===== src/rtl/divider_arbiter_if.sv =====
// Requester- and divider-side signal bundle for divider_arbiter.
// slave is the arbiter's view; master is the view of the requesters and divider around it.
interface divider_arbiter_if #(
   parameter int WIDTH   = 30,
   parameter int NUM_REQ = 4
);
   logic [NUM_REQ-1:0]       req_valid_in;
   logic [WIDTH*NUM_REQ-1:0] req_dividend_in;
   logic [WIDTH*NUM_REQ-1:0] req_divisor_in;
   logic [NUM_REQ-1:0]       req_ready_out;
   logic [NUM_REQ-1:0]       resp_valid_out;
   logic [WIDTH-1:0]         resp_quotient_out;
   logic [WIDTH-1:0]         resp_remainder_out;
   logic                     resp_error_out;
   logic [WIDTH-1:0]         div_dividend_out;
   logic [WIDTH-1:0]         div_divisor_out;
   logic                     div_valid_out;
   logic                     div_busy_in;
   logic                     div_valid_in;
   logic [WIDTH-1:0]         div_quotient_in;
   logic [WIDTH-1:0]         div_remainder_in;
   logic                     div_error_in;

   modport slave (
      input  req_valid_in, req_dividend_in, req_divisor_in,
      input  div_busy_in, div_valid_in, div_quotient_in, div_remainder_in, div_error_in,
      output req_ready_out, resp_valid_out, resp_quotient_out, resp_remainder_out,
      output resp_error_out, div_dividend_out, div_divisor_out, div_valid_out
   );

   modport master (
      output req_valid_in, req_dividend_in, req_divisor_in,
      output div_busy_in, div_valid_in, div_quotient_in, div_remainder_in, div_error_in,
      input  req_ready_out, resp_valid_out, resp_quotient_out, resp_remainder_out,
      input  resp_error_out, div_dividend_out, div_divisor_out, div_valid_out
   );
endinterface


===== src/rtl/divider_arbiter.sv =====
// Round-robin scheduler sharing one sequential divider among NUM_REQ requesters.
// Optional WAIT watchdog enabled by defining DIV_ARB_TIMEOUT_EN.
module divider_arbiter #(
   parameter int WIDTH   = 30,
   parameter int NUM_REQ = 4,
   parameter int TIMEOUT = 64
) (
   input logic              clk_in,
   input logic              rst_n_in,
   divider_arbiter_if.slave bus
);
   localparam int IDX_W = (NUM_REQ > 1) ? $clog2(NUM_REQ) : 1;

   typedef enum logic [1:0] {S_IDLE, S_ISSUE, S_WAIT, S_RESPOND} state_e;

   state_e           state_q, state_d;
   logic [IDX_W-1:0] rr_q, rr_d, win_q, win_d;
   logic [WIDTH-1:0] dvd_q, dvd_d, dvs_q, dvs_d;
   logic [WIDTH-1:0] quot_q, quot_d, rem_q, rem_d;
   logic             err_q, err_d;

   logic [WIDTH-1:0]   dvd_arr [NUM_REQ];
   logic [WIDTH-1:0]   dvs_arr [NUM_REQ];
   logic               found;
   logic [IDX_W-1:0]   pick, cand;
   logic [NUM_REQ-1:0] ready;
   logic               start;
   logic               timeout;

   for (genvar i = 0; i < NUM_REQ; i++) begin : g_unpack
      assign dvd_arr[i] = bus.req_dividend_in[i*WIDTH +: WIDTH];
      assign dvs_arr[i] = bus.req_divisor_in[i*WIDTH +: WIDTH];
   end

`ifdef DIV_ARB_TIMEOUT_EN
   localparam int CNT_W = $clog2(TIMEOUT + 1);
   logic [CNT_W-1:0] cnt_q, cnt_d;

   // Counts WAIT cycles; any other state holds it at zero, so it clears on entry.
   assign cnt_d   = (state_q == S_WAIT) ? cnt_q + CNT_W'(1) : '0;
   assign timeout = (state_q == S_WAIT) && (cnt_q == CNT_W'(TIMEOUT - 1));

   always_ff @(posedge clk_in or negedge rst_n_in) begin
      if (!rst_n_in) cnt_q <= '0;
      else           cnt_q <= cnt_d;
   end
`else
   assign timeout = 1'b0;
`endif

   // Scan from highest offset down so the nearest requester at/after rr wins.
   always_comb begin
      found = 1'b0;
      pick  = '0;
      cand  = '0;
      for (int k = NUM_REQ - 1; k >= 0; k--) begin
         cand = IDX_W'((int'(rr_q) + k) % NUM_REQ);
         if (bus.req_valid_in[cand]) begin
            found = 1'b1;
            pick  = cand;
         end
      end
   end

   // NOTE: every signal gets a default before the case so no path leaves one unassigned (no latches).
   always_comb begin
      state_d = state_q;
      rr_d    = rr_q;
      win_d   = win_q;
      dvd_d   = dvd_q;
      dvs_d   = dvs_q;
      quot_d  = quot_q;
      rem_d   = rem_q;
      err_d   = err_q;
      ready   = '0;
      start   = 1'b0;
      case (state_q)
         S_IDLE: begin
            if (found) begin
               ready[pick] = 1'b1;
               win_d       = pick;
               rr_d        = (pick == IDX_W'(NUM_REQ - 1)) ? '0 : pick + IDX_W'(1);
               dvd_d       = dvd_arr[pick];
               dvs_d       = dvs_arr[pick];
               if (dvs_arr[pick] == '0) begin
                  quot_d  = '0;
                  rem_d   = '0;
                  err_d   = 1'b1;
                  state_d = S_RESPOND;
               end else begin
                  state_d = S_ISSUE;
               end
            end
         end
         S_ISSUE: begin
            if (!bus.div_busy_in) begin
               start   = 1'b1;
               state_d = S_WAIT;
            end
         end
         S_WAIT: begin
            if (bus.div_valid_in) begin
               quot_d  = bus.div_quotient_in;
               rem_d   = bus.div_remainder_in;
               err_d   = bus.div_error_in;
               state_d = S_RESPOND;
            end else if (timeout) begin
               quot_d  = '0;
               rem_d   = '0;
               err_d   = 1'b1;
               state_d = S_RESPOND;
            end
         end
         default: state_d = S_IDLE;
      endcase
   end

   // NOTE: state flops use non-blocking assignments so all of them update together at the edge.
   always_ff @(posedge clk_in or negedge rst_n_in) begin
      if (!rst_n_in) begin
         state_q <= S_IDLE;
         rr_q    <= '0;
         win_q   <= '0;
         dvd_q   <= '0;
         dvs_q   <= '0;
         quot_q  <= '0;
         rem_q   <= '0;
         err_q   <= 1'b0;
      end else begin
         state_q <= state_d;
         rr_q    <= rr_d;
         win_q   <= win_d;
         dvd_q   <= dvd_d;
         dvs_q   <= dvs_d;
         quot_q  <= quot_d;
         rem_q   <= rem_d;
         err_q   <= err_d;
      end
   end

   // The grant is decoded from live requests, so mask it while reset is held.
   assign bus.req_ready_out      = rst_n_in ? ready : '0;
   assign bus.div_valid_out      = start;
   assign bus.resp_valid_out     = (state_q == S_RESPOND) ? (NUM_REQ'(1) << win_q) : '0;
   assign bus.resp_quotient_out  = quot_q;
   assign bus.resp_remainder_out = rem_q;
   assign bus.resp_error_out     = err_q;
   assign bus.div_dividend_out   = dvd_q;
   assign bus.div_divisor_out    = dvs_q;
endmodule


===== src/flat_wrapper.sv =====
// flat-port wrapper written by rule: the top's interface ports become plain ports
module divider_arbiter_flat 
#(
   parameter int WIDTH   = 30,
   parameter int NUM_REQ = 4,
   parameter int TIMEOUT = 64
)
  (clk_in, rst_n_in, bus_req_valid_in, bus_req_dividend_in, bus_req_divisor_in, bus_div_busy_in, bus_div_valid_in, bus_div_quotient_in, bus_div_remainder_in, bus_div_error_in, bus_req_ready_out, bus_resp_valid_out, bus_resp_quotient_out, bus_resp_remainder_out, bus_resp_error_out, bus_div_dividend_out, bus_div_divisor_out, bus_div_valid_out);
  divider_arbiter_if #(.WIDTH(WIDTH), .NUM_REQ(NUM_REQ)) bus_i ();
  input logic clk_in;
  input logic rst_n_in;
  input wire logic [$bits(bus_i.req_valid_in)-1:0] bus_req_valid_in;
  input wire logic [$bits(bus_i.req_dividend_in)-1:0] bus_req_dividend_in;
  input wire logic [$bits(bus_i.req_divisor_in)-1:0] bus_req_divisor_in;
  input wire logic [$bits(bus_i.div_busy_in)-1:0] bus_div_busy_in;
  input wire logic [$bits(bus_i.div_valid_in)-1:0] bus_div_valid_in;
  input wire logic [$bits(bus_i.div_quotient_in)-1:0] bus_div_quotient_in;
  input wire logic [$bits(bus_i.div_remainder_in)-1:0] bus_div_remainder_in;
  input wire logic [$bits(bus_i.div_error_in)-1:0] bus_div_error_in;
  output wire logic [$bits(bus_i.req_ready_out)-1:0] bus_req_ready_out;
  output wire logic [$bits(bus_i.resp_valid_out)-1:0] bus_resp_valid_out;
  output wire logic [$bits(bus_i.resp_quotient_out)-1:0] bus_resp_quotient_out;
  output wire logic [$bits(bus_i.resp_remainder_out)-1:0] bus_resp_remainder_out;
  output wire logic [$bits(bus_i.resp_error_out)-1:0] bus_resp_error_out;
  output wire logic [$bits(bus_i.div_dividend_out)-1:0] bus_div_dividend_out;
  output wire logic [$bits(bus_i.div_divisor_out)-1:0] bus_div_divisor_out;
  output wire logic [$bits(bus_i.div_valid_out)-1:0] bus_div_valid_out;
  assign bus_i.req_valid_in = bus_req_valid_in;
  assign bus_i.req_dividend_in = bus_req_dividend_in;
  assign bus_i.req_divisor_in = bus_req_divisor_in;
  assign bus_i.div_busy_in = bus_div_busy_in;
  assign bus_i.div_valid_in = bus_div_valid_in;
  assign bus_i.div_quotient_in = bus_div_quotient_in;
  assign bus_i.div_remainder_in = bus_div_remainder_in;
  assign bus_i.div_error_in = bus_div_error_in;
  assign bus_req_ready_out = bus_i.req_ready_out;
  assign bus_resp_valid_out = bus_i.resp_valid_out;
  assign bus_resp_quotient_out = bus_i.resp_quotient_out;
  assign bus_resp_remainder_out = bus_i.resp_remainder_out;
  assign bus_resp_error_out = bus_i.resp_error_out;
  assign bus_div_dividend_out = bus_i.div_dividend_out;
  assign bus_div_divisor_out = bus_i.div_divisor_out;
  assign bus_div_valid_out = bus_i.div_valid_out;
  divider_arbiter #(.WIDTH(WIDTH), .NUM_REQ(NUM_REQ), .TIMEOUT(TIMEOUT)) u_core (.clk_in(clk_in), .rst_n_in(rst_n_in), .bus(bus_i));
endmodule

===== config.mk =====
export PLATFORM = asap7
export DESIGN_NAME = divider_arbiter_flat
export DESIGN_NICKNAME = d
export VERILOG_FILES = /design/src/rtl/divider_arbiter_if.sv /design/src/rtl/divider_arbiter.sv /design/src/flat_wrapper.sv
export SDC_FILE = /design/constraint.sdc
export NUM_CORES = 1
export LEC_CHECK = 0
export ABC_AREA = 1
export BUFFER_PORTS_ARGS = -buffer_cell BUFx2_ASAP7_75t_R
export CORE_MARGIN = 0.5
export CORE_UTILIZATION = 52
export CORNER = TC
export CTS_CLUSTER_SIZE = 24
export DETAILED_ROUTE_END_ITERATION = 10
export HOLD_SLACK_MARGIN = 2.0
export PLACE_DENSITY = 0.9
export SETUP_SLACK_MARGIN = 50.0
export SLEW_MARGIN = 40
export SYNTH_ARGS = -nofsm -noshare
export SYNTH_HDL_FRONTEND = slang
export SYNTH_SLANG_ARGS = --single-unit

===== constraint.sdc =====
# times in ps, capacitances in fF
create_clock -name clk_in -period 615 [get_ports clk_in]
set_input_delay 0 -clock clk_in [delete_from_list [all_inputs] [get_ports clk_in]]
set_output_delay 0 -clock clk_in [all_outputs]
set_load 2 [all_outputs]

===== asap7_excerpts/config.mk =====
# Excerpt of asap7/config.mk
# The design's config.mk overrides what is set with ?=.
export DONT_USE_CELLS          = *x1p*_ASAP7* *xp*_ASAP7*
export DONT_USE_CELLS          += SDF* ICG*
export PLACE_DENSITY ?= 0.60
export MIN_ROUTING_LAYER       ?= M2
export MIN_CLK_ROUTING_LAYER   ?= M4
export MAX_ROUTING_LAYER       ?= M7

===== asap7_excerpts/tech.lef =====
# Excerpt of asap7/lef/asap7_tech_1x_201209.lef
LAYER M1
  TYPE ROUTING ;
  DIRECTION VERTICAL ;
  PITCH 0.036 ;
  WIDTH 0.018 ;
END M1
LAYER M2
  TYPE ROUTING ;
  DIRECTION HORIZONTAL ;
  WIDTH 0.018 ;
  PITCH 0.045 0.036 ;
END M2
LAYER M3
  TYPE ROUTING ;
  DIRECTION VERTICAL ;
  PITCH 0.036 ;
  WIDTH 0.018 ;
END M3
LAYER M4
  TYPE ROUTING ;
  DIRECTION HORIZONTAL ;
  PITCH 0.048 ;
  WIDTH 0.024 ;
END M4
LAYER M5
  TYPE ROUTING ;
  DIRECTION VERTICAL ;
  PITCH 0.048 ;
  WIDTH 0.024 ;
END M5
LAYER M6
  TYPE ROUTING ;
  DIRECTION HORIZONTAL ;
  PITCH 0.064 ;
  WIDTH 0.032 ;
END M6
LAYER M7
  TYPE ROUTING ;
  DIRECTION VERTICAL ;
  PITCH 0.064 ;
  WIDTH 0.032 ;
  TYPE ROUTING ;
  DIRECTION VERTICAL ;
END M7
# Excerpt of asap7/lef/asap7sc7p5t_28_R_1x_220121a.lef
SITE asap7sc7p5t
  CLASS CORE ;
  SIZE 0.054 BY 0.270 ;
END asap7sc7p5t

===== asap7_excerpts/setRC.tcl =====
# Excerpt of asap7/setRC.tcl
# Resistance in kohm and capacitance in fF, per um of wire. Final timing uses extracted values instead.
set_layer_rc -layer M2 -resistance 4.62311E-02 -capacitance 1.84542E-01
set_layer_rc -layer M3 -resistance 3.63251E-02 -capacitance 1.53955E-01
set_layer_rc -layer M4 -resistance 2.03083E-02 -capacitance 1.89434E-01
set_layer_rc -layer M5 -resistance 1.93005E-02 -capacitance 1.71593E-01
set_layer_rc -layer M6 -resistance 1.18619E-02 -capacitance 1.76146E-01
set_layer_rc -layer M7 -resistance 1.25311E-02 -capacitance 1.47030E-01
set_wire_rc -signal -resistance 3.23151E-02 -capacitance 1.73323E-01
set_wire_rc -clock -resistance 5.13971E-02 -capacitance 1.44549E-01

===== asap7_excerpts/cells.lib =====
/* An excerpt, not the whole library; the values are those that the flow read. It holds, for a
   selection of cell families, the type with the most total area after synthesis (run 1). It also
   covers part of the worst setup path after synthesis (run 1). Some of that path's arcs have their
   delay table, with only the index points near the path's slews and loads. Units and nominal
   conditions, the same in each file, are given once. Everything else is left out. */
/* asap7/lib/NLDM/asap7sc7p5t_AO_RVT_TT_nldm_211120.lib.gz */
library (asap7sc7p5t_AO_RVT_TT_nldm_211120) {
  delay_model : table_lookup;
  capacitive_load_unit (1,ff);
  leakage_power_unit : "1pW";
  time_unit : "1ps";
  voltage_unit : "1V";
  input_threshold_pct_fall : 50;
  input_threshold_pct_rise : 50;
  nom_temperature : 25;
  nom_voltage : 0.7;
  output_threshold_pct_fall : 50;
  output_threshold_pct_rise : 50;
  slew_lower_threshold_pct_fall : 10;
  slew_lower_threshold_pct_rise : 10;
  slew_upper_threshold_pct_fall : 90;
  slew_upper_threshold_pct_rise : 90;
  operating_conditions (PVT_0P7V_25C) {
    process : 1;
    temperature : 25;
    voltage : 0.7;
  }
  lu_table_template (delay_template_7x7_x1) {
    variable_1 : input_net_transition;
    variable_2 : total_output_net_capacitance;
  }
  cell (AOI21x1_ASAP7_75t_R) {
    area : 0.11664;
    pin (Y) {
      direction : output;
      function : "(!A1 * !B) + (!A2 * !B)";
      timing () {
        related_pin : "A1";
        timing_sense : negative_unate;
        timing_type : combinational;
        cell_rise (delay_template_7x7_x1) {
          index_1 ("5, 10, 20");
          index_2 ("0.36, 0.72, 1.44, 2.88");
          values ( \
            "8.22399, 9.76198, 12.7172, 18.4167", \
            "9.4793, 11.0027, 13.9756, 19.7324", \
            "11.3523, 13.1862, 16.4899, 22.2574" \
          );
        }
      }
    }
    pin (A1) {
      direction : input;
      capacitance : 1.11252;
      rise_capacitance : 1.09883;
      fall_capacitance : 1.11252;
    }
    pin (A2) {
      direction : input;
      capacitance : 0.963289;
      rise_capacitance : 0.963289;
      fall_capacitance : 0.962465;
    }
    pin (B) {
      direction : input;
      capacitance : 1.13437;
      rise_capacitance : 1.13437;
      fall_capacitance : 1.1324;
    }
  }
}
/* asap7/lib/NLDM/asap7sc7p5t_INVBUF_RVT_TT_nldm_220122.lib.gz */
library (asap7sc7p5t_INVBUF_RVT_TT_nldm_211120) {
  lu_table_template (delay_template_7x7_x1) {
    variable_1 : input_net_transition;
    variable_2 : total_output_net_capacitance;
  }
  cell (BUFx4f_ASAP7_75t_R) {
    area : 0.11664;
    pin (Y) {
      direction : output;
      function : "A";
      timing () {
        related_pin : "A";
        timing_sense : positive_unate;
        timing_type : combinational;
        cell_rise (delay_template_7x7_x1) {
          index_1 ("10, 20");
          index_2 ("2.88, 5.76, 11.52");
          values ( \
            "18.1406, 21.4667, 27.5154", \
            "21.4466, 24.7324, 30.7449" \
          );
        }
      }
    }
    pin (A) {
      direction : input;
      capacitance : 1.00419;
      rise_capacitance : 1.00419;
      fall_capacitance : 1.00375;
    }
  }
  cell (INVx1_ASAP7_75t_R) {
    area : 0.04374;
    leakage_power () {
      value : 51.1588;
    }
    pin (Y) {
      direction : output;
      function : "!A";
      timing () {
        related_pin : "A";
        timing_sense : negative_unate;
        timing_type : combinational;
        cell_fall (delay_template_7x7_x1) {
          index_1 ("20, 40");
          index_2 ("0.72, 1.44, 2.88");
          values ( \
            "10.1061, 13.3743, 18.4017", \
            "13.269, 17.8226, 24.5832" \
          );
        }
      }
    }
    pin (A) {
      direction : input;
      capacitance : 0.619928;
      rise_capacitance : 0.619928;
      fall_capacitance : 0.619647;
    }
  }
}
/* asap7/lib/NLDM/asap7sc7p5t_OA_RVT_TT_nldm_211120.lib.gz */
library (asap7sc7p5t_OA_RVT_TT_nldm_211120) {
  cell (OAI21x1_ASAP7_75t_R) {
    area : 0.11664;
    leakage_power () {
      value : 140.085;
    }
    pin (Y) {
      direction : output;
      function : "(!A1 * !A2) + (!B)";
    }
    pin (A1) {
      direction : input;
      capacitance : 1.1124;
      rise_capacitance : 1.1124;
      fall_capacitance : 1.09705;
    }
    pin (A2) {
      direction : input;
      capacitance : 0.952497;
      rise_capacitance : 0.952497;
      fall_capacitance : 0.952422;
    }
    pin (B) {
      direction : input;
      capacitance : 1.25069;
      rise_capacitance : 1.24855;
      fall_capacitance : 1.25069;
    }
  }
}
/* asap7/lib/NLDM/asap7sc7p5t_SEQ_RVT_TT_nldm_220123.lib */
library (asap7sc7p5t_SEQ_RVT_TT_nldm_220123) {
  cell (DFFASRHQNx1_ASAP7_75t_R) {
    area : 0.37908;
    leakage_power () {
      value : 288.555;
    }
    pin (QN) {
      direction : output;
      function : "IQN";
    }
    pin (CLK) {
      direction : input;
      capacitance : 0.462899;
      rise_capacitance : 0.462899;
      fall_capacitance : 0.461096;
    }
    pin (D) {
      direction : input;
      capacitance : 0.561679;
      rise_capacitance : 0.561679;
      fall_capacitance : 0.558755;
    }
    pin (RESETN) {
      direction : input;
      capacitance : 0.73979;
      rise_capacitance : 0.73979;
      fall_capacitance : 0.737324;
    }
    pin (SETN) {
      direction : input;
      capacitance : 1.07945;
      rise_capacitance : 1.07724;
      fall_capacitance : 1.07945;
    }
    ff (IQN,IQNN) {
      clear : "!SETN";
      clocked_on : "CLK";
      next_state : "!D";
      preset : "!RESETN";
    }
  }
}
/* asap7/lib/NLDM/asap7sc7p5t_SIMPLE_RVT_TT_nldm_211120.lib.gz */
library (asap7sc7p5t_SIMPLE_RVT_TT_nldm_211120) {
  lu_table_template (delay_template_7x7_x1) {
    variable_1 : input_net_transition;
    variable_2 : total_output_net_capacitance;
  }
  cell (AND2x4_ASAP7_75t_R) {
    area : 0.1458;
    pin (Y) {
      direction : output;
      function : "(A * B)";
      timing () {
        related_pin : "B";
        timing_sense : positive_unate;
        timing_type : combinational;
        cell_rise (delay_template_7x7_x1) {
          index_1 ("20, 40");
          index_2 ("2.88, 5.76");
          values ( \
            "23.3771, 26.9482", \
            "28.2726, 31.9331" \
          );
        }
      }
    }
    pin (A) {
      direction : input;
      capacitance : 1.02282;
      rise_capacitance : 1.02282;
      fall_capacitance : 1.00014;
    }
    pin (B) {
      direction : input;
      capacitance : 0.986417;
      rise_capacitance : 0.98545;
      fall_capacitance : 0.986417;
    }
  }
  cell (NAND2x1_ASAP7_75t_R) {
    area : 0.08748;
    leakage_power () {
      value : 91.2355;
    }
    pin (Y) {
      direction : output;
      function : "(!A) + (!B)";
    }
    pin (A) {
      direction : input;
      capacitance : 0.990183;
      rise_capacitance : 0.990183;
      fall_capacitance : 0.953971;
    }
    pin (B) {
      direction : input;
      capacitance : 0.990331;
      rise_capacitance : 0.988843;
      fall_capacitance : 0.990331;
    }
  }
  cell (NAND2x2_ASAP7_75t_R) {
    area : 0.1458;
    pin (Y) {
      direction : output;
      function : "(!A) + (!B)";
      timing () {
        related_pin : "B";
        timing_sense : negative_unate;
        timing_type : combinational;
        cell_fall (delay_template_7x7_x1) {
          index_1 ("5, 10, 20");
          index_2 ("1.44, 2.88");
          values ( \
            "6.6907, 8.81824", \
            "8.28015, 10.4692", \
            "10.3667, 13.2746" \
          );
        }
      }
    }
    pin (A) {
      direction : input;
      capacitance : 1.92205;
      rise_capacitance : 1.92205;
      fall_capacitance : 1.84754;
    }
    pin (B) {
      direction : input;
      capacitance : 2.03952;
      rise_capacitance : 2.03814;
      fall_capacitance : 2.03952;
    }
  }
  cell (NOR2x1_ASAP7_75t_R) {
    area : 0.08748;
    leakage_power () {
      value : 82.0628;
    }
    pin (Y) {
      direction : output;
      function : "(!A * !B)";
    }
    pin (A) {
      direction : input;
      capacitance : 1.00136;
      rise_capacitance : 0.963743;
      fall_capacitance : 1.00136;
    }
    pin (B) {
      direction : input;
      capacitance : 1.01718;
      rise_capacitance : 1.01718;
      fall_capacitance : 1.01471;
    }
  }
}

# [Yosys cells after proc, flatten, opt, wreduce, memory -nomap -nowiden]
# Index checks and enable logic that the tools add are counted.
[op_classes] magnitude_cmp=7 n_shift=1 muxes=46 addsub=4 reduce_logical=7 n_eq_ne=8 n_bitwise=1
[op_table] op="$mux W30" count=8
[op_table] op="$bmux W30 S2" count=2
[op_table] op="$pmux W30 S2" count=2
[op_table] op="$logic_not A30 Y1" count=1
[op_table] op="$mux W2" count=9
[op_table] op="$mux W4" count=4
[op_table] op="$lt A2 B3 Y1 const B" count=5
[op_table] op="$mux W1" count=14
[op_table] op="$bmux W1 S2" count=4
[op_table] op="$eq A2 B2 Y1 const B" count=3
[op_table] op="$pmux W2 S3" count=1
[op_table] op="$add A2 B1 Y2 const B" count=2
[op_table] op="$add A2 B2 Y2 const B" count=2
[op_table] op="$ne A2 B1 Y1 const B" count=2
[op_table] op="$ne A2 B2 Y1 const B" count=2
[op_table] op="$reduce_and A4 Y1" count=1
[op_table] op="$shl A1 B2 Y4 const A" count=1
[op_table] op="$ge A3 B3 Y1 const B" count=1
[op_table] op="$not A2 Y3" count=1
[op_table] op="$reduce_and A3 Y1" count=1
[op_table] op="$demux W1 S2" count=1
[op_table] op="$eq A2 B1 Y1 const B" count=1
[op_table] op="$ge A2 B1 Y1 const B" count=1
[op_table] op="$logic_not A2 Y1" count=1
[op_table] op="other kinds (4)" count=4
[word_totals] out_inout_bits=130 reg_bits=127 in_bits=309

# [Logic depth before layout (Yosys ltp)]
# Gate-level depths: netlist (run 1).
[logic_depth] depth_word=15 mapped_depth=23 ltp_nobuf=20

# [Least setup slack after synthesis (run 1)]
# No wires, ideal clock.
[synth_path] kind="reg2reg" startpoint="register u_core.rr_q[0]" endpoint="register u_core.quot_q[0], in the netlist u_core.bus.resp_quotient_out[0]" path_stages_with_launch=24 period_less_slack_ps=487.8 arrival_time_ps=460.8 n_path_buf=4 t_required_ps=588.1 setup_slack_ps=127.2 setup_ps=26.9 path_cell_list="DFFASRHQNx1 > BUFx6f > INVx5 > NAND2x2 > NAND2x1 > AND2x2 > INVx2 > NAND2x2 > AND2x4 > INVx2 > OAI21x1 > BUFx6f > BUFx4f > NAND2x1 > AOI21x1 > NOR2x1 > NAND2x1 > INVx1 > NAND2x1 > NOR2x1 > NAND2x1 > AOI21x1 > BUFx6f > OAI21x1"
[synth_via] elab_chain_len=14
[synth_lines] item="start, declared" line="divider_arbiter.sv:17" source="logic [IDX_W-1:0] rr_q, rr_d, win_q, win_d;"
[synth_lines] item="start signal, assigned" line="divider_arbiter.sv:131" source="rr_q <= rr_d;"
[synth_lines] item="$add A2 B2 Y2" line="divider_arbiter.sv:57" source="cand = IDX_W'((int'(rr_q) + k) % NUM_REQ);"
[synth_lines] item="$bmux W1 S2" line="divider_arbiter.sv:58" source="if (bus.req_valid_in[cand]) begin"
[synth_lines] item="$mux W1 (implied by the code)" line="divider_arbiter.sv:58"
[synth_lines] item="$mux W2 (4 in series)" line="divider_arbiter.sv:58"
[synth_lines] item="$not A2 Y3 (implied by the code)" line="divider_arbiter.sv:85" source="if (dvs_arr[pick] == '0) begin"
[synth_lines] item="$bmux W30 S2" line="divider_arbiter.sv:85"
[synth_lines] item="$mux W30 (implied by the code) (2 in series)" line="divider_arbiter.sv:85"
[synth_lines] item="$logic_not A30 Y1" line="divider_arbiter.sv:85"
[synth_lines] item="$ne A2 B1 Y1 (no line)"
[synth_lines] item="$reduce_and A4 Y1 (no line) (*)"
[synth_lines] item="end signal, assigned" line="divider_arbiter.sv:135" source="quot_q <= quot_d;"
[synth_lines] item="end, declared" line="divider_arbiter.sv:19" source="logic [WIDTH-1:0] quot_q, quot_d, rem_q, rem_d;"
# Every way passes the cells marked *; elsewhere a longest branch is shown, timed or not. The select of a mux whose other input is x is not followed.
# A chain may end at the register's enable or synchronous reset.

# [Worst setup path after layout (run 1)]
[layout_path] startpoint="register u_core.rr_q[0]" endpoint="register u_core.quot_q[17], in the netlist u_core.bus.resp_quotient_out[17]"
# The elaborated chain is that of the path after synthesis.

# [Use of the excerpt's cells after synthesis (run 1)]
[synth_cells_by_type] lib_cell="DFFASRHQNx1" count=127 area_um2=48.143
[synth_cells_by_type] lib_cell="NOR2x1" count=184 area_um2=16.096
[synth_cells_by_type] lib_cell="NAND2x1" count=179 area_um2=15.659
[synth_cells_by_type] lib_cell="OAI21x1" count=116 area_um2=13.530
[synth_cells_by_type] lib_cell="INVx1" count=295 area_um2=12.903
[synth_cells_by_type] lib_cell="AOI21x1" count=71 area_um2=8.281
[synth_cells_by_type] lib_cell="BUFx4f" count=6 area_um2=0.700
[synth_cells_by_type] lib_cell="NAND2x2" count=2 area_um2=0.292
[synth_cells_by_type] lib_cell="AND2x4" count=1 area_um2=0.146
[synth_cells_by_type] lib_cell="types not in the excerpt (22)" count=330 area_um2=32.615
[synth_cells_by_type] lib_cell="total" count=1311 area_um2=148.366

# [Slew, load and delay along the worst setup path after synthesis (run 1)]
# No wires, ideal clock.
[synth_launch] kind="reg2reg" launch_clk_at_ps=0.0
[synth_arcs] lib_cell="DFFASRHQNx1" pins="CLK to QN" edges="rise to fall" in_slew_ps=0.0 load_fF=1.20 arc_delay_ps=54.5 out_arrival_ps=54.5
[synth_arcs] lib_cell="BUFx6f" pins="A to Y" edges="fall to fall" in_slew_ps=25.6 load_fF=8.71 arc_delay_ps=27.1 out_arrival_ps=81.6
[synth_arcs] lib_cell="INVx5" pins="A to Y" edges="fall to rise" in_slew_ps=14.9 load_fF=7.87 arc_delay_ps=13.7 out_arrival_ps=95.3
[synth_arcs] lib_cell="NAND2x2" pins="B to Y" edges="rise to fall" in_slew_ps=17.6 load_fF=1.95 arc_delay_ps=10.8 out_arrival_ps=106.2
[synth_arcs] lib_cell="NAND2x1" pins="B to Y" edges="fall to rise" in_slew_ps=12.3 load_fF=1.04 arc_delay_ps=12.3 out_arrival_ps=118.5
[synth_arcs] lib_cell="AND2x2" pins="B to Y" edges="rise to rise" in_slew_ps=17.6 load_fF=2.33 arc_delay_ps=25.6 out_arrival_ps=144.0
[synth_arcs] lib_cell="INVx2" pins="A to Y" edges="rise to fall" in_slew_ps=15.9 load_fF=2.63 arc_delay_ps=11.2 out_arrival_ps=155.2
[synth_arcs] lib_cell="NAND2x2" pins="B to Y" edges="fall to rise" in_slew_ps=12.3 load_fF=2.74 arc_delay_ps=13.9 out_arrival_ps=169.1
[synth_arcs] lib_cell="AND2x4" pins="B to Y" edges="rise to rise" in_slew_ps=21.7 load_fF=2.33 arc_delay_ps=23.1 out_arrival_ps=192.2
[synth_arcs] lib_cell="INVx2" pins="A to Y" edges="rise to fall" in_slew_ps=10.6 load_fF=3.48 arc_delay_ps=11.0 out_arrival_ps=203.2
[synth_arcs] lib_cell="OAI21x1" pins="B to Y" edges="fall to rise" in_slew_ps=13.7 load_fF=1.74 arc_delay_ps=11.0 out_arrival_ps=214.2
[synth_arcs] lib_cell="BUFx6f" pins="A to Y" edges="rise to rise" in_slew_ps=24.4 load_fF=8.19 arc_delay_ps=25.1 out_arrival_ps=239.3
[synth_arcs] lib_cell="BUFx4f" pins="A to Y" edges="rise to rise" in_slew_ps=16.6 load_fF=9.89 arc_delay_ps=27.9 out_arrival_ps=267.2
[synth_arcs] lib_cell="NAND2x1" pins="B to Y" edges="rise to fall" in_slew_ps=25.7 load_fF=1.11 arc_delay_ps=12.7 out_arrival_ps=279.9
[synth_arcs] lib_cell="AOI21x1" pins="A1 to Y" edges="fall to rise" in_slew_ps=14.6 load_fF=1.02 arc_delay_ps=13.3 out_arrival_ps=293.2
[synth_arcs] lib_cell="NOR2x1" pins="B to Y" edges="rise to fall" in_slew_ps=19.5 load_fF=1.97 arc_delay_ps=16.5 out_arrival_ps=309.7
[synth_arcs] lib_cell="NAND2x1" pins="A to Y" edges="fall to rise" in_slew_ps=20.6 load_fF=1.94 arc_delay_ps=21.0 out_arrival_ps=330.7
[synth_arcs] lib_cell="INVx1" pins="A to Y" edges="rise to fall" in_slew_ps=25.5 load_fF=0.95 arc_delay_ps=12.2 out_arrival_ps=342.8
[synth_arcs] lib_cell="NAND2x1" pins="A to Y" edges="fall to rise" in_slew_ps=12.9 load_fF=0.96 arc_delay_ps=14.2 out_arrival_ps=357.0
[synth_arcs] lib_cell="NOR2x1" pins="A to Y" edges="rise to fall" in_slew_ps=16.2 load_fF=0.95 arc_delay_ps=13.3 out_arrival_ps=370.3
[synth_arcs] lib_cell="NAND2x1" pins="A to Y" edges="fall to rise" in_slew_ps=13.6 load_fF=0.96 arc_delay_ps=14.4 out_arrival_ps=384.8
[synth_arcs] lib_cell="AOI21x1" pins="A2 to Y" edges="rise to fall" in_slew_ps=16.3 load_fF=7.22 arc_delay_ps=29.2 out_arrival_ps=414.0
[synth_arcs] lib_cell="BUFx6f" pins="A to Y" edges="fall to fall" in_slew_ps=49.4 load_fF=9.52 arc_delay_ps=34.2 out_arrival_ps=448.1
[synth_arcs] lib_cell="OAI21x1" pins="A2 to Y" edges="fall to rise" in_slew_ps=16.8 load_fF=0.56 arc_delay_ps=12.7 out_arrival_ps=460.8
[synth_capture] arrival_time_ps=460.8 t_required_ps=588.1 setup_slack_ps=127.2

==> results of run 1 <==
## area by class of cell
type | instances | area (um^2)
tie | 127 | 5.55
sequential | 127 | 48.1
timing repair buffer | 1072 | 84.0
clock inverter | 12 | 1.62
multi-input combinational | 799 | 81.0
inverter | 299 | 13.3
fill | 819 | 40.9
clock buffer | 20 | 3.95
tap | 124 | 3.62
## metal layers
metal  share of wire  vias up  GRT usage
M1                 -     6239          -
M2              0.24     9115      0.408
M3              0.48     2771      0.418
M4              0.19      627     0.0852
M5             0.089       24     0.0949
M6            0.0030        8          0
M7            0.0022        -          0
## worst paths after layout
path / startpoint / to / slack [ps] / depth (start not counted)
hold reg to reg: u_core.bus.resp_remainder_out[15]$_DFFE_PN0P_ / u_core.bus.resp_remainder_out[15]$_DFFE_PN0P_ / 58 / 1
setup / recovery: u_core.rr_q[0]$_DFFE_PN0P_ / u_core.bus.resp_quotient_out[17]$_DFFE_PN0P_ / 27 / 22
setup reg to reg: u_core.rr_q[0]$_DFFE_PN0P_ / u_core.bus.resp_quotient_out[17]$_DFFE_PN0P_ / 27 / 22
max in group asynchronous: rst_n_in / u_core.bus.div_dividend_out[9]$_DFFE_PN0P_ / 494 / 8
hold / removal: bus_req_divisor_in[9] / u_core.bus.div_divisor_out[9]$_DFFE_PN0P_ / 4 / 7
min in group asynchronous: rst_n_in / u_core.bus.div_dividend_out[17]$_DFFE_PN0P_ / 12 / 6
## state kept, by name (all words and copies together) (netlist names)
register                       cells
u_core.bus.div_dividend_out       30
u_core.bus.div_divisor_out        30
u_core.bus.resp_error_out          1
u_core.bus.resp_quotient_out      30
u_core.bus.resp_remainder_out     30
u_core.rr_q                        2
u_core.state_q                     2
u_core.win_q                       2
## worst max-delay path, delay by kind of cell (launching register included)
family	cells	cell delay, ps
compound gates	6	136
xor+xnor	1	43
buf+inv	6	163
flops	1	65
simple gates	9	143
## logic make-up after synthesis
family                 Yosys count
AND/OR/NAND/NOR                454
buffers and inverters          384
AO/OA/AOI/OAI                  343
flip-flops                     127
XOR/XNOR                         2
other                            1
## what timing repair did
item,CTS,global route
gates resized for setup,0,62
endpoints found under the hold margin,164,47
setup buffers,2,48
pin swaps,0,20
cloned,0,9
hold buffers,399,141
setup endpoints to repair,60,65
## per-stage QoR
step | util | std cells
6_report | 0.855 | 2580
5_1_grt | 0.855 | 2580
4_1_cts | 0.783 | 2375
3_5_place_dp | 0.659 | 1942
3_3_place_gp | 0.658 | 1940
2_1_floorplan | - | 1437
## synthesized netlist by cell type (2+ instances only)
cell         instances  share of area
AO21x1              75          0.044
NOR2x1             184           0.11
BUFx2               62          0.030
OR4x1               60          0.041
AND2x2              10         0.0059
AOI21x1             71          0.056
DFFASRHQNx1        127           0.32
INVx2                2        0.00079
BUFx4f               6         0.0047
AO22x1              50          0.044
INVx1              295          0.087
OA21x2              21          0.014
OA22x2              10         0.0098
AND3x1              11         0.0065
OR3x1                2         0.0012
NAND2x2              2         0.0020
BUFx3                9         0.0053
BUFx6f               8         0.0079
NAND2x1            179           0.11
OAI21x1            116          0.091
==> metrics.md, run 1 <==
| Metric | Value |
|---|---|
| Status | `complete, no violations` |
| Largest net degree at the start of global routing | `87` |
| Die H | `17.9 um` |
| Max stage delay on crit path | `65 ps` |
| Wl on M2 | `1610 um` |
| Crit path max-delay cell type | `DFFASRHQNx1` |
| Final Setup Violations | `0` |
| Final min period | `588 ps` |
| Synth Flop Type | `DFFASRHQNx1` |
| Share of cells above drive strength 1 | `0.479` |
| # diodes | `0` |
| Dpl ws | `29.0 ps` |
| Final Net Count | `2,752` |
| Worst-Skew Late Latency | `86 ps` |
| CTS root buf | `BUFx4` |
| Crit-path cells | `BUFx3 > XNOR2x2 > OAI21x1 > NAND2x1 > OAI21x1 > NAND2x1 > OAI21x1 > BUFx6f > BUFx12f > BUFx6f > NAND2x2 > AOI21x1 > NOR2x1 > NAND2x1 > NOR2x1 > NAND2x1 > NOR2x1 > NAND2x1 > AOI21x1 > BUFx6f > BUFx12f > OAI21x1` |
| Row cnt | `62` |
| Final GP Congestion | `0.635` |
| Chip width | `17.9 um` |
| Total CTS buffers | `17` |
| Post-synthesis xor/xnor area fraction | `0.00216` |
| Final WS setup | `27.1 ps` |
| Global-route wire length before repair | `8200 um` |
| H-tree depth | `4` |
| Avg Cell Area, Syn | `0.113 um^2` |
| Num Clock Sinks | `127` |
| Max-slew violations | `0` |
| Worst Path Required | `678 ps` |
| Sequential cell area fraction in the yosys report | `0.324` |
| CP Data Arrival Time | `650 ps` |
| RSZ-0062 raised after global routing | `true` |
| GR Overflow Total | `0` |
| Simple-Gate Fraction of Synth Area | `0.276` |
| Most common cell after layout, fill and taps aside | `BUFx2` |
| DIE AREA | `320 um^2` |
| Drc violations | `0` |
| Fin crit share | `0.956` |
| Core ar. | `282 um^2` |
| Pre-Repair DR Iteration Count | `4` |
| Setup_tns | `0 ps` |
| CP Class | `reg -> reg` |
| Syn. warnings | `1` |
| WL M4 | `1270 um` |
| Adder-cell share of the synthesized area | `0` |
| Compound-Gate Fraction of Synth Area | `0.260` |
| CP most frequent cell | `NAND2x1` |
| Post-route clock skew | `6.23 ps` |
| Via count | `18,800` |
| Worst-path maximum fanout | `10` |
| Largest family of logic cells by synthesized area | `simple AND/OR/NAND/NOR gates` |
| Yosys cell types | `31` |
| Least-Margin Pin Slew | `182 ps` |
| Design area | `241 um^2` |
| Rel. slew slack | `0.432` |
| Cell Area, Synth | `148 um^2` |
| Gr usage total | `0.204` |
| Cell Area, Placed | `186 um^2` |
| Area Overhead vs Synth | `62.5%` |
| Initial core utilization | `0.526` |
| CP Launch Type | `flop` |
| CTS clk-pin slew, worst paths | `16 ps` |
| Port Buffers | `438` |
| Worst Hold Slack | `3.96 ps` |
| Final hold viol count | `0` |
| HP Class | `in -> reg` |
| Routed Antenna Nets | `0` |
| Commonest cells after routing, fill and taps aside | `BUFx2 (977), INVx1 (292), NOR2x1 (181), NAND2x1 (163)` |
| Worst Setup End Kind | `flop` |
| Vias in the first global route | `15,600` |
| Mapped Cells | `1,311` |
| Routed wl M3 | `3250 um` |
| Top Ports | `439` |
| F_max | `1.70 GHz` |
| Avg WL per Cell | `2.62 um` |
| Max_cap viols | `0` |
| Iteration-0 DRC Markers | `533` |
| Ys async rst share | `1.00` |
| Clock Path Buffers | `2` |
| Vias per std cell | `7.28` |
| Post-Route WL | `6760 um` |
| CTS tree | `built` |
| DPL Wire Length | `3110 um` |
| Synth Register Bits | `127` |
Power of run 1 is left out: the tool's default activity adds up to more than one toggle a clock period on the data nets, which glitch-free logic cannot reach.
==> run 2, diff against run 1 <==
Settings changed: CELL_PAD_IN_SITES_DETAIL_PLACEMENT set to 2, CELL_PAD_IN_SITES_GLOBAL_PLACEMENT set to 2, CORE_UTILIZATION 52 to 30, PLACE_DENSITY 0.9 to 0.89.
==> metrics.md, run 2 (synthesized netlist as in run 1, its figures left out) <==
| Metric | Value |
|---|---|
| Filler Cell Count | `3,614` |
| Max-slew violations | `0` |
| F_max | `1.70 GHz` |
| Post-route clock skew | `7.52 ps` |
| Design area | `238 um^2` |
| Status | `complete, no violations` |
| Crit path max-delay cell type | `DFFASRHQNx1` |
| Cell Area, Placed | `187 um^2` |
| Worst Path Required | `666 ps` |
| Largest net degree at the start of global routing | `83` |
| RSZ-0062 raised after global routing | `true` |
| Num Clock Sinks | `127` |
| Gr usage total | `0.150` |
| RR Startpoint | `u_core.rr_q[0]$_DFFE_PN0P_` |
| Commonest cells after routing, fill and taps aside | `BUFx2 (932), INVx1 (292), NOR2x1 (179), NAND2x1 (172)` |
| CP Class | `reg -> reg` |
| Sequential cell area | `48.1 um^2` |
| Most common cell after layout, fill and taps aside | `BUFx2` |
| Routed Antenna Nets | `0` |
| H-tree depth | `4` |
| Dpl ws | `5.84 ps` |
| Total CTS buffers | `17` |
| Port Buffers | `438` |
| Setup_tns | `0 ps` |
| Rel. slew slack | `0.368` |
| Fin crit share | `0.955` |
| Clock Path Buffers | `2` |
| Area occupied by multi-input gates | `80.6 um^2` |
| Max stage delay on crit path | `64 ps` |
| Worst Hold Slack | `0.460 ps` |
| Via count | `17,700` |
| Die H | `23.2 um` |
| Least-Margin Pin Slew | `202 ps` |
| CP Data Arrival Time | `638 ps` |
| Final hold viol count | `0` |
| Top Ports | `439` |
| CTS clk-pin slew, worst paths | `15 ps` |
| Crit path to | `u_core.bus.resp_quotient_out[20]$_DFFE_PN0P_` |
| CTS root buf | `BUFx8` |
| Chip width | `23.2 um` |
| Max_cap viols | `0` |
| Final Net Count | `2,673` |
| HP Class | `in -> reg` |
| CP most frequent cell | `NAND2x1` |
| Row cnt | `82` |
| Crit. Startpoint | `u_core.rr_q[0]$_DFFE_PN0P_` |
| Worst r2r dst | `u_core.bus.resp_quotient_out[20]$_DFFE_PN0P_` |
| Initial core utilization | `0.302` |
| Global-route wire length before repair | `9850 um` |
| DPL Wire Length | `3810 um` |
| Avg WL per Cell | `3.26 um` |
| Worst Hold Launch | `bus_req_divisor_in[35]` |
| Final WS setup | `28.0 ps` |
| CP Launch Type | `flop` |
| DIE AREA | `540 um^2` |
| Share of cells above drive strength 1 | `0.459` |
| Vias in the first global route | `16,300` |
| Final Setup Violations | `0` |
| Area Overhead vs Synth | `60.4%` |
| Worst-path maximum fanout | `11` |
| Worst-Skew Late Latency | `79 ps` |
| R2R setup slack | `28 ps` |
| Worst Setup End Kind | `flop` |
| Final min period | `587 ps` |
| Drc violations | `0` |
| Core ar. | `491 um^2` |
| Post-Route WL | `8280 um` |
| Iteration-0 DRC Markers | `298` |
| Final GP Congestion | `0.552` |
| CTS tree | `built` |
| # diodes | `0` |
| Vias per std cell | `6.95` |
| Pre-Repair DR Iteration Count | `4` |
| Worst r2r path cells | `25` |
| GR Overflow Total | `0` |
==> run 2: cell count changes in the layout (fill, tap and decap cells not counted), moves of 2 or more <==
cell / previous run / this run
NAND2x1: 163 / 172
BUFx12f: 11 / 2
BUFx16f: 2 / 23
BUFx2: 977 / 932
BUFx10: 20 / 8
NOR2x1: 181 / 179
BUFx3: 57 / 23
BUFx12: 2 / 4
NAND2x2: 18 / 9
INVx5: 5 / 3
BUFx6f: 12 / 10
NOR2x2: 3 / 5
==> run 2: worst min-delay path by stage <==
| stage | cells past startpoint | slack [ps] | to |
|---|---|---|---|
| final | 6 | 0.5 | u_core.bus.div_divisor_out[5]$_DFFE_PN0P_ |
| after detailed placement | 1 | 25 | u_core.bus.resp_quotient_out[5]$_DFFE_PN0P_ |
| after floorplan | 0 | -21 | u_core.bus.div_dividend_out[0]$_DFFE_PN0P_ |
| after global placement | 1 | 24 | u_core.bus.resp_quotient_out[5]$_DFFE_PN0P_ |
| after CTS | 4 | -23 | u_core.bus.div_dividend_out[17]$_DFFE_PN0P_ |
| after global routing | 6 | 4 | u_core.bus.div_divisor_out[5]$_DFFE_PN0P_ |
==> run 2: layout make-up <==
type                       instances  share of cell area
sequential                       127               0.202
tie                              127              0.0233
clock inverter                    12             0.00766
inverter                         299              0.0559
timing repair buffer             993               0.328
tap                              164              0.0201
multi-input combinational        799               0.338
clock buffer                      20              0.0243
==> run 2: stage by stage <==
stage	utilization	instances
2_1_floorplan	-	1437
6_report	0.484	2541
3_5_place_dp	0.380	1977
4_1_cts	0.456	2415
5_1_grt	0.484	2541
3_3_place_gp	0.378	1973
==> run 2: critical path, delay by kind of cell (launching register included) <==
family / cells / cell delay [ps]
flops: 1 / 64
simple gates: 12 / 206
compound gates: 4 / 78
buf+inv: 9 / 194
==> run 2: what timing repair did <==
action / CTS / global route
hold buffers: 404 / 90
hold endpoints to repair: 159 / 38
gates resized for setup: 7 / 46
setup endpoints to repair: 62 / 91
setup buffers: 2 / 16
cloned: 0 / 15
pin swaps: 0 / 17
==> run 2: per-layer routing <==
metal  global-route usage  vias up  routed length [um]
M7                      0        -                   0
M6                      0        0                   0
M5                 0.0397        4                 369
M4                 0.0459      341                 850
M3                  0.322     1487                4400
M2                  0.320     9755                2660
M1                      -     6081                   -
Power of run 2 is left out for the same reason.
==> run 3, diff against run 2 <==
--- a/constraint.sdc
+++ b/constraint.sdc
@@ -3,3 +3,3 @@
 set_input_delay 0 -clock clk_in [delete_from_list [all_inputs] [get_ports clk_in]]
 set_output_delay 0 -clock clk_in [all_outputs]
-set_load 2 [all_outputs]
+set_load 10 [all_outputs]
==> metrics.md, run 3 (synthesized netlist as in run 1, its figures left out) <==
| Metric | Value |
|---|---|
| Worst-Skew Late Latency | `79 ps` |
| Largest net degree at the start of global routing | `87` |
| Worst Path Required | `669 ps` |
| Filler Cell Count | `3,604` |
| Least-Margin Pin Slew | `194 ps` |
| Fin crit share | `0.985` |
| Top Ports | `439` |
| Core ar. | `491 um^2` |
| Most common cell after layout, fill and taps aside | `BUFx2` |
| WP buf/inv | `7` |
| GR Overflow Total | `0` |
| DIE AREA | `540 um^2` |
| Share of cells above drive strength 1 | `0.465` |
| CP Launch Type | `flop` |
| Clock Path Buffers | `2` |
| CP Class | `reg -> reg` |
| H-tree depth | `4` |
| Cell Area, Placed | `187 um^2` |
| Drc violations | `0` |
| Peak VDD IR | `0.00534 V` |
| CTS clk-pin slew, worst paths | `14 ps` |
| Gr usage total | `0.148` |
| Die H | `23.2 um` |
| # diodes | `0` |
| Area Overhead vs Synth | `62.6%` |
| Max-slew violations | `0` |
| Area occupied by multi-input gates | `80.6 um^2` |
| Rel. slew slack | `0.393` |
| Crit path max-delay cell type | `DFFASRHQNx1` |
| Global-route wire length before repair | `9750 um` |
| Final hold viol count | `0` |
| Pre-Repair DR Iteration Count | `4` |
| DPL Wire Length | `3830 um` |
| Chip width | `23.2 um` |
| Vias in the first global route | `16,200` |
| Pwr dens | `17,000 mW/mm^2` |
| Max_cap viols | `0` |
| Total CTS buffers | `17` |
| Avg WL per Cell | `3.18 um` |
| Utilization after layout | `0.491` |
| Setup_tns | `0 ps` |
| Final GP Congestion | `0.562` |
| CTS tree | `built` |
| Worst-path maximum fanout | `11` |
| Iteration-0 DRC Markers | `159` |
| RSZ-0062 raised after global routing | `true` |
| Status | `complete, no violations` |
| Port Buffers | `438` |
| Post-Route WL | `8160 um` |
| Crit-path cells | `BUFx6f > BUFx6f > AND2x2 > OAI21x1 > NAND2x1 > OAI21x1 > NAND2x1 > OAI21x1 > BUFx24 > BUFx12f > BUFx16f > NAND2x1 > AOI21x1 > NOR2x1 > NAND2x1 > NOR2x1 > NAND2x1 > NOR2x1 > NAND2x1 > AOI21x1 > BUFx6f > BUFx4f > OAI21x1` |
| CP Data Arrival Time | `660 ps` |
| Leakage | `189 nW` |
| Commonest cells after routing, fill and taps aside | `BUFx2 (931), INVx1 (290), NOR2x1 (180), NAND2x1 (173)` |
| CP most frequent cell | `NAND2x1` |
| Vias per std cell | `6.89` |
| F_max | `1.65 GHz` |
| Row cnt | `82` |
| Max stage delay on crit path | `63 ps` |
| R2R setup slack | `9 ps` |
| Post-route clock skew | `6.51 ps` |
| Sequential cell area | `48.1 um^2` |
| Initial core utilization | `0.302` |
| Num Clock Sinks | `127` |
| Final min period | `606 ps` |
| Design area | `241 um^2` |
| Final Setup Violations | `0` |
| Tot Pwr | `4.10 mW` |
| Delay-heaviest family, CP | `simple AND/OR/NAND/NOR gates` |
| Final Net Count | `2,699` |
| Via count | `17,700` |
| Worst Setup End Kind | `flop` |
| Routed Antenna Nets | `0` |
| CTS root buf | `BUFx8` |
| HP Class | `in -> reg` |
-- run 3: report_power, final --
part	leakage, nW	internal (mW)	switching (mW)	total (mW)
Clock	10.8	0.220	0.132	0.352
Combinational	157	1.28	1.98	3.26
Sequential	21.3	0.399	0.0897	0.489
Total	189	1.90	2.20	4.10
-- run 3: path summary, 6_finish.rpt --
path,startpoint,end,cells past startpoint
max in group asynchronous,rst_n_in,u_core.bus.div_divisor_out[17]$_DFFE_PN0P_,6
setup / recovery,u_core.rr_q[0]$_DFFE_PN0P_,u_core.bus.resp_quotient_out[12]$_DFFE_PN0P_,23
hold reg to reg,u_core.bus.resp_remainder_out[18]$_DFFE_PN0P_,u_core.bus.resp_remainder_out[18]$_DFFE_PN0P_,1
min in group asynchronous,rst_n_in,u_core.bus.resp_quotient_out[15]$_DFFE_PN0P_,5
hold / removal,bus_req_divisor_in[65],u_core.bus.div_divisor_out[5]$_DFFE_PN0P_,6
setup reg to reg,u_core.rr_q[0]$_DFFE_PN0P_,u_core.bus.resp_quotient_out[12]$_DFFE_PN0P_,23
-- run 3: layout make-up --
class                      instances  area share
timing repair buffer            1019       0.339
multi-input combinational        799       0.334
sequential                       127       0.200
inverter                         299      0.0552
clock buffer                      23      0.0259
tie                              127      0.0230
tap                              164      0.0198
clock inverter                     9     0.00369
-- run 3: what timing repair did --
action | CTS | global route
setup buffers | 3 | 41
gates resized for setup | 4 | 60
hold buffers | 405 | 87
setup endpoints to repair | 63 | 93
endpoints found under the hold margin | 153 | 39
gates cloned | 0 | 17
pin swaps | 0 | 28
-- run 3: metal layers --
metal	vias up	wire length, um	global-route usage
M1	6133	-	-
M2	9704	2540	0.305
M3	1455	4370	0.330
M4	387	830	0.0435
M5	8	420	0.0366
M6	0	2	0
M7	-	0	0
-- run 3: tightest hold or removal path, cell delays in order --
cell     delay [ps]
BUFx2            18
INVx1            10
NOR2x1           12
OAI21x1          12
NAND2x1          16
AO21x1           25
-- run 3: through the flow --
| stage | worst slack (ps) | hold slack [ps] | instances |
|---|---|---|---|
| after global routing | -3.40 | 1.49 | 2567 |
| after global placement | 22.9 | 22.3 | 1974 |
| final | 9.42 | 2.92 | 2567 |
| after detailed placement | 6.13 | 21.7 | 1978 |
| after floorplan | 127 | -21.2 | 1437 |
| after CTS | 49.7 | -38.0 | 2418 |
No activity file was read; power rests on OpenSTA's default activity.
